## config.mk

```make
export PLATFORM = asap7
export DESIGN_NAME = alu_packet_parser
export DESIGN_NICKNAME = d
export VERILOG_FILES = /design/src/rtl/alu_packet_parser.sv
export SDC_FILE = /design/constraint.sdc
export NUM_CORES = 1
export LEC_CHECK = 0
export ABC_AREA = 1
export BUFFER_PORTS_ARGS = -buffer_cell BUFx2_ASAP7_75t_R
export CORE_UTILIZATION = 57
export CORNER = BC
export DETAILED_ROUTE_END_ITERATION = 7
export GPL_TIMING_DRIVEN = 0
export PLACE_DENSITY = 0.78
export SLEW_MARGIN = 20
export SYNTH_ARGS = -nofsm -noshare
export SYNTH_HDL_FRONTEND = slang
export SYNTH_SLANG_ARGS = --single-unit
```

## constraint.sdc

```tcl
# times in ps, capacitances in fF
create_clock -name clk_i -period 720 [get_ports clk_i]
set_input_delay 144 -clock clk_i [delete_from_list [all_inputs] [get_ports clk_i]]
set_output_delay 144 -clock clk_i [all_outputs]
set_load 2 [all_outputs]
```

## src/rtl/alu_packet_parser.sv

```systemverilog
// Byte-to-operand framing stage: decodes the 4-byte header from the UART byte stream,
// reassembles little-endian 32-bit operands and hands them one at a time to the ALU.
module alu_packet_parser #(
  parameter logic [7:0]  OPCODE_ADD     = 8'h10,
  parameter logic [7:0]  OPCODE_MUL     = 8'h11,
  parameter int unsigned TIMEOUT_CYCLES = 100000
) (
  input  logic        clk_i,
  input  logic        rst_ni,
  input  logic [7:0]  rx_data_i,
  input  logic        rx_valid_i,
  output logic        rx_ready_o,
  output logic [7:0]  opcode_o,
  output logic [31:0] operand_o,
  output logic        operand_valid_o,
  input  logic        operand_ready_i,
  output logic        operand_first_o,
  output logic        operand_last_o,
  output logic        bad_opcode_o,
  output logic        bad_length_o,
  output logic        timeout_o
);
  localparam int TW = $clog2(TIMEOUT_CYCLES + 1);

  typedef enum logic [2:0] {
    S_HDR_OP, S_HDR_RSV, S_LEN_LO, S_LEN_HI, S_DATA, S_OUT, S_DRAIN
  } state_e;

  state_e        state_q, state_d;
  logic          rx_ready_q, rx_ready_d;
  logic [7:0]    opcode_q, opcode_d;
  logic [31:0]   operand_q, operand_d;
  logic          valid_q, valid_d;
  logic          first_q, first_d;
  logic          last_q, last_d;
  logic          bad_op_q, bad_op_d;
  logic          bad_len_q, bad_len_d;
  logic          timeout_q, timeout_d;
  logic [7:0]    len_lo_q, len_lo_d;
  logic [15:0]   remaining_q, remaining_d;
  logic [1:0]    idx_q, idx_d;
  logic [17:0]   drain_q, drain_d;
  logic [TW-1:0] timer_q, timer_d;

  logic        accept;
  logic        counting;
  logic [15:0] length;

  assign accept   = rx_valid_i && rx_ready_q;
  assign length   = {rx_data_i, len_lo_q};
  assign counting = (state_q == S_HDR_RSV) || (state_q == S_LEN_LO) || (state_q == S_LEN_HI) ||
                    (state_q == S_DATA) || (state_q == S_DRAIN);

  always_comb begin
    state_d     = state_q;
    opcode_d    = opcode_q;
    operand_d   = operand_q;
    valid_d     = valid_q;
    first_d     = first_q;
    last_d      = last_q;
    bad_op_d    = 1'b0;
    bad_len_d   = 1'b0;
    timeout_d   = 1'b0;
    len_lo_d    = len_lo_q;
    remaining_d = remaining_q;
    idx_d       = idx_q;
    drain_d     = drain_q;
    timer_d     = timer_q;

    case (state_q)
      S_HDR_OP: if (accept) begin
        opcode_d = rx_data_i;
        state_d  = S_HDR_RSV;
      end
      S_HDR_RSV: if (accept) state_d = S_LEN_LO;
      S_LEN_LO: if (accept) begin
        len_lo_d = rx_data_i;
        state_d  = S_LEN_HI;
      end
      S_LEN_HI: if (accept) begin
        if (length == 16'd0) begin
          bad_len_d = 1'b1;
          state_d   = S_HDR_OP;
        end else if (opcode_q != OPCODE_ADD && opcode_q != OPCODE_MUL) begin
          bad_op_d = 1'b1;
          drain_d  = {length, 2'b00};
          state_d  = S_DRAIN;
        end else begin
          remaining_d = length;
          idx_d       = 2'd0;
          first_d     = 1'b1;
          state_d     = S_DATA;
        end
      end
      S_DATA: if (accept) begin
        operand_d[{idx_q, 3'b000} +: 8] = rx_data_i;
        idx_d = idx_q + 2'd1;
        if (idx_q == 2'd3) begin
          valid_d     = 1'b1;
          remaining_d = remaining_q - 16'd1;
          last_d      = (remaining_q == 16'd1);
          state_d     = S_OUT;
        end
      end
      S_OUT: if (operand_ready_i) begin
        valid_d = 1'b0;
        last_d  = 1'b0;
        if (remaining_q == 16'd0) begin
          state_d = S_HDR_OP;
        end else begin
          first_d = 1'b0;
          state_d = S_DATA;
        end
      end
      S_DRAIN: if (accept) begin
        drain_d = drain_q - 18'd1;
        if (drain_q == 18'd1) state_d = S_HDR_OP;
      end
      default: state_d = S_HDR_OP;
    endcase

    // An accepted byte always wins over an expiring timer.
    if (accept) begin
      timer_d = '0;
    end else if (counting) begin
      if (timer_q == TW'(TIMEOUT_CYCLES - 1)) begin
        timer_d   = '0;
        timeout_d = 1'b1;
        idx_d     = 2'd0;
        operand_d = 32'd0;
        state_d   = S_HDR_OP;
      end else begin
        timer_d = timer_q + 1'b1;
      end
    end

    if (state_d == S_HDR_OP) timer_d = '0;
    rx_ready_d = (state_d != S_OUT);
  end

  always_ff @(posedge clk_i or negedge rst_ni) begin
    if (!rst_ni) begin
      state_q     <= S_HDR_OP;
      rx_ready_q  <= 1'b0;
      opcode_q    <= 8'd0;
      operand_q   <= 32'd0;
      valid_q     <= 1'b0;
      first_q     <= 1'b0;
      last_q      <= 1'b0;
      bad_op_q    <= 1'b0;
      bad_len_q   <= 1'b0;
      timeout_q   <= 1'b0;
      len_lo_q    <= 8'd0;
      remaining_q <= 16'd0;
      idx_q       <= 2'd0;
      drain_q     <= 18'd0;
      timer_q     <= '0;
    end else begin
      state_q     <= state_d;
      rx_ready_q  <= rx_ready_d;
      opcode_q    <= opcode_d;
      operand_q   <= operand_d;
      valid_q     <= valid_d;
      first_q     <= first_d;
      last_q      <= last_d;
      bad_op_q    <= bad_op_d;
      bad_len_q   <= bad_len_d;
      timeout_q   <= timeout_d;
      len_lo_q    <= len_lo_d;
      remaining_q <= remaining_d;
      idx_q       <= idx_d;
      drain_q     <= drain_d;
      timer_q     <= timer_d;
    end
  end

  assign rx_ready_o      = rx_ready_q;
  assign opcode_o        = opcode_q;
  assign operand_o       = operand_q;
  assign operand_valid_o = valid_q;
  assign operand_first_o = first_q;
  assign operand_last_o  = last_q;
  assign bad_opcode_o    = bad_op_q;
  assign bad_length_o    = bad_len_q;
  assign timeout_o       = timeout_q;
endmodule

```

### After elaboration in Yosys (flattened, before gate mapping)

Cells that the tools add are included.

| operators by class | value |
|---|---|
| add/sub/neg operators | 5 |
| multiply operators | 0 |
| div/mod/pow operators | 0 |
| magnitude comparators | 0 |
| equal/unequal tests | 22 |
| shift-type cells | 2 |
| multiplexer cells | 68 |
| bitwise operators | 0 |
| reductions and logical operators | 21 |

Operators with widths:

| kind | count |
|---|---|
| two-way mux 32 bit | 5 |
| two-way mux 16 bit | 5 |
| two-way mux 18 bit | 4 |
| two-way mux 17 bit | 4 |
| two-way mux 3 bit | 14 |
| one-hot mux 18 bit (2 select lines) | 1 |
| bitwise mux 32 bit | 1 |
| zero test 16 bit | 2 |
| one-hot mux 16 bit (2 select lines) | 1 |
| variable shift 8 x 7 -> 32 bit, first input constant | 1 |
| variable part select 8 x 7 -> 32 bit | 1 |
| one-hot mux 3 bit (7 select lines) | 1 |
| two-way mux 1 bit | 20 |
| equality test 18 x 1 -> 1 bit, second input constant | 1 |
| subtractor 18 x 1 -> 18 bit, second input constant | 1 |
| adder 17 x 1 -> 17 bit, second input constant | 1 |
| equality test 17 bit, second input constant | 1 |
| equality test 16 x 1 -> 1 bit, second input constant | 1 |
| two-way mux 2 bit | 8 |
| inequality test 8 x 5 -> 1 bit, second input constant | 2 |
| subtractor 16 x 1 -> 16 bit, second input constant | 1 |
| inequality test 2 bit, second input constant | 7 |
| AND reduction 6 bit | 2 |
| equality test 3 bit, second input constant | 3 |
| other kinds (17) | 30 |

| word-level totals | value |
|---|---|
| flip-flop bits (word level) | 111 |
| bits in latches | 0 |
| RAM bits | 0 |
| bits in read-only memories | 0 |
| input port bits | 12 |
| output and inout bits | 47 |
| memories kept | 0 |

### Logic depth before layout (Yosys ltp)

| depth | value |
|---|---|
| depth in word-level cells | 11 |
| depth in mapped cells | 12 |
| depth with buffers taken out | 11 |

### Least setup slack after synthesis

OpenSTA, ideal clock, no wires.

| timing | value |
|---|---|
| path kind | input to register |
| from | in rx_data_i[6] |
| to | reg timer_q[13] |
| setup time | 14.9 ps |
| arrival time | 312.4 ps |
| data required time | 705.1 ps |
| path slack | 392.7 ps |
| stages on the path | 12 |
| cells stage by stage | BUFx3 > NOR2x1 > NAND2x1 > NOR2x1 > AOI21x1 > AOI21x1 > NAND2x1 > OAI21x1 > AOI21x1 > BUFx6f > NAND2x1 > NAND2x2 |

| between the ends | value |
|---|---|
| word-level cells in the longest chain between the ends | 9 |
| elaborated cells on any way between the ends | 10 |
| those cells by class | mux: 7; reduce/logical: 3 |

Ends and longest elaborated chain:

| element | line | source |
|---|---|---|
| start: declaration | 10 | `input logic [7:0] rx_data_i,` |
| zero test 16 bit * | 81 | `if (length == 16'd0) begin` |
| two-way mux 3 bit * | 81 |  |
| two-way mux 3 bit * | 80 | `S_LEN_HI: if (accept) begin` |
| one-hot mux 3 bit (7 select lines) * | 70 | `case (state_q)` |
| two-way mux 3 bit | 126 | `if (timer_q == TW'(TIMEOUT_CYCLES - 1)) begin` |
| two-way mux 3 bit | 125 | `end else if (counting) begin` |
| two-way mux 3 bit * | 123 | `if (accept) begin` |
| zero test 3 bit * | 137 | `if (state_d == S_HDR_OP) timer_d = '0;` |
| nonzero test 3 bit (no source line) / two-way mux 17 bit (equally long branches) | -- |  |
| end signal: assignment | 173 | `timer_q <= timer_d;` |
| end: declaration | 43 | `logic [TW-1:0] timer_q, timer_d;` |

Mark *: on every way between the ends. The rest lies on a longest branch, timed or not.
A chain may end at the register's enable or synchronous reset.

### Worst setup path in the final report

| timing | value |
|---|---|
| from | in rx_valid_i |
| to | reg timer_q[16] |

| between the ends | value |
|---|---|
| word-level cells in the longest chain between the ends | 8 |
| elaborated cells on any way between the ends | 15 |
| those cells by class | mux: 12; reduce/logical: 3 |

Ends and longest elaborated chain:

| element | line | source |
|---|---|---|
| start: declaration | 11 | `input logic rx_valid_i,` |
| logical AND 1 bit * | 49 | `assign accept = rx_valid_i && rx_ready_q;` |
| two-way mux 3 bit, or another cell as far along | 115 | `S_DRAIN: if (accept) begin` |
| one-hot mux 3 bit (7 select lines) | 70 |  |
| two-way mux 3 bit | 126 |  |
| two-way mux 3 bit | 125 |  |
| two-way mux 3 bit | 123 |  |
| zero test 3 bit | 137 |  |
| nonzero test 3 bit (no source line) / two-way mux 17 bit (equally long branches) | -- |  |

Marked as above.

==> flow_summary.json <==
{
  "cts_sinks": 111,
  "clk_pin_slew_ps": 23,
  "nets": 956,
  "yosysWarnings": 1,
  "critical_path_class": "in2reg",
  "vdd_drop_max_mv": 2.52,
  "cts_max_level": 3,
  "powerDensity_nw_per_um2": 9300,
  "die_area_sq_um": 234,
  "cp-start-kind": "input port",
  "yosys.area.top_type": "DFFASRHQNx1",
  "totalWireLength_um": 1980,
  "grt_pass1_wl_um": 3180,
  "p_leak_nw": 57.9,
  "drt_pre_antenna_iters": 4,
  "drtIter0Drc": 202,
  "vias": 6985,
  "rsz0062_at_grt": "false",
  "final_cell_area_sq_um": 115,
  "fp.dieH_um": 15.3,
  "slew_viol_final": 0,
  "finClkSkew_ps": 5.11,
  "post-cts-setup-buffers": 0,
  "timing.final.crit_share": 0.430,
  "synthFlopType": "DFFASRHQNx1",
  "hp-class": "reg2reg",
  "max_freq_mhz": 3230,
  "rows": 48,
  "cp.required_ps": 758,
  "antenna_left": 0,
  "insertion_delay_ps": 53,
  "root_buffer": "BUFx4",
  "start_util": 0.589,
  "io-pin-count": 59,
  "synth_top_area_frac": 0.417,
  "async_flop_share": 1.00,
  "cap_violations": 0,
  "layout.cells.non_filler": 1045,
  "final-setup-viol-count": 0,
  "synth_seq_cells": 111,
  "critPathCaptureType": "flip-flop",
  "fin_tns_setup_ps": 0,
  "layout_min_cycle_time_ps": 309,
  "worstPathArrival_ps": 347,
  "grt_overflow_total": 0,
  "cp_max_fo": 10,
  "postCtsResizedCells": 0,
  "dpl.hpwl_um": 1490,
  "diodes": 0,
  "clockBufferDepth": 2,
  "power_mw": 1.07,
  "port_buffers": 54,
  "syn_avg_cell_area_sq_um": 0.132,
  "vias_per_cell": 6.68,
  "hold_buffers": 0,
  "grt.total_usage": 0.107,
  "placedInstanceArea_sq_um": 113,
  "status": "completed",
  "routedWlPerCell_um": 1.89,
  "cts_tree": "done",
  "first_global_vias": 6429,
  "hold_ws_ps": 38.9,
  "drive_above_1_share": 0.247,
  "areaGrowthSynthToFinish_pct": 14.1,
  "cts_buffers": 9,
  "core_sq_um": 171,
  "netlist_top_cells_area": "DFFASRHQNx1, NOR2x1, NAND2x1, AO21x1, INVx1",
  "placedCellCount": 1029,
  "grt_max_degree": 47,
  "max_slew_margin": 0.680,
  "synth_seq_area_share": 0.417,
  "netlist_area_sq_um": 101,
  "drc_errors": 0,
  "hold_violations": 0,
  "die_w_um": 15.3,
  "worst_pin_slew_ps": 102,
  "synthCells": 767,
  "place_congestion": 0.571,
  "ys_types": 36
}
Yosys cell counts, types with 4 or more instances:
cell type	number
OAI21x1	21
NAND2x2	10
DFFASRHQNx1	111
OA21x2	47
INVx2	5
NOR2x1	88
AOI22x1	5
OAI22x1	4
AND4x1	6
BUFx6f	4
INVx3	4
AOI21x1	44
AND2x2	42
NOR2x2	4
INVx1	118
NAND2x1	79
OR4x1	8
AND3x1	18
XOR2x2	11
AO21x1	77
NAND3x1	11
BUFx3	8
BUFx2	19
power breakdown:
part / switching [mW] / leakage, nW / internal [mW]
sequential: 0.0810 / 12.6 / 0.305
clock: 0.0855 / 1.25 / 0.0409
combinational: 0.310 / 44.0 / 0.248
cell type report:
| class | instances | area [sq um] |
|---|---|---|
| inverters | 127 | 5.74 |
| tie cells | 111 | 4.86 |
| clock buffers | 11 | 1.06 |
| plain buffers | 32 | 2.78 |
| well taps | 96 | 2.80 |
| flip-flops and latches | 111 | 42.1 |
| fillers | 995 | 56.2 |
| repair buffers | 56 | 4.59 |
| clock inverters | 5 | 1.01 |
| multi-input cells | 496 | 50.3 |
placed cells by master (no fill, tap or decap), drive strengths merged, types with 3 or more instances in the layout:
| master | n |
|---|---|
| AND2 | 43 |
| AND3 | 20 |
| AND4 | 6 |
| AO21 | 77 |
| AO32 | 3 |
| AOI21 | 44 |
| AOI22 | 5 |
| BUF | 99 |
| DFFASRHQN | 111 |
| INV | 130 |
| NAND2 | 89 |
| NAND3 | 12 |
| NOR2 | 92 |
| NOR3 | 3 |
| OA21 | 47 |
| OAI21 | 21 |
| OAI22 | 4 |
| OR3 | 3 |
| OR4 | 8 |
| TIEHI | 111 |
| XOR2 | 11 |
sequential cells by signal (all words and copies together), names as in the netlist:
name / flops
rx_ready_o: 1
state_q: 3
operand_first_o: 1
opcode_o: 8
drain_q: 18
len_lo_q: 8
bad_length_o: 1
idx_q: 2
operand_last_o: 1
timeout_o: 1
remaining_q: 16
operand_valid_o: 1
timer_q: 17
operand_o: 32
bad_opcode_o: 1
final timing paths:
kind,endpoint,cells after the start,slack [ps],from
min in group asynchronous,drain_q[17],1,94,rst_ni
max in group asynchronous,opcode_o[3],3,543,rst_ni
worst max-delay path,timer_q[16],12,411,rx_valid_i
worst min-delay path,drain_q[2],1,39,drain_q[2]
worst min register to register,drain_q[2],1,39,drain_q[2]
worst max register to register,timer_q[16],12,450,state_q[1]
through the flow:
| step | setup slack (ps) | utilization |
|---|---|---|
| after floorplan | 393 | - |
| after global placement | 362 | 0.656 |
| after detailed placement | 362 | 0.660 |
| after CTS | 415 | 0.672 |
| after global routing | 409 | 0.672 |
| final | 411 | 0.672 |
critical path: stages:
cell and delay, ps:
BUFx2 12, INVx2 8, NOR2x2 9, BUFx4f 20, AND3x4 23, NAND2x2 17, NAND3x2 21, OAI21x1 17
AOI21x1 24, BUFx6f 22, NAND2x1 12, NAND2x2 10
metal layers:
layer / wire [um] / vias to the layer above / GRT usage
M7: 0 / - / 0
M6: 0 / 0 / 0
M5: 53 / 3 / 0.0263
M4: 160 / 46 / 0.0243
M3: 990 / 368 / 0.218
M2: 771 / 3885 / 0.256
M1: - / 2683 / -
kinds of logic (layout without fill, tap and decap cells):
family	Yosys count	after routing	synth area share
buffers and inverters	159	231	0.0845
and+or+nand+nor	279	279	0.268
DFF	111	111	0.417
xor gates and xnor gates	13	13	0.0207
AOI/OAI and AO/OA	204	204	0.210
other	1	111	0.000433
Power figures use the tool's default switching activity.
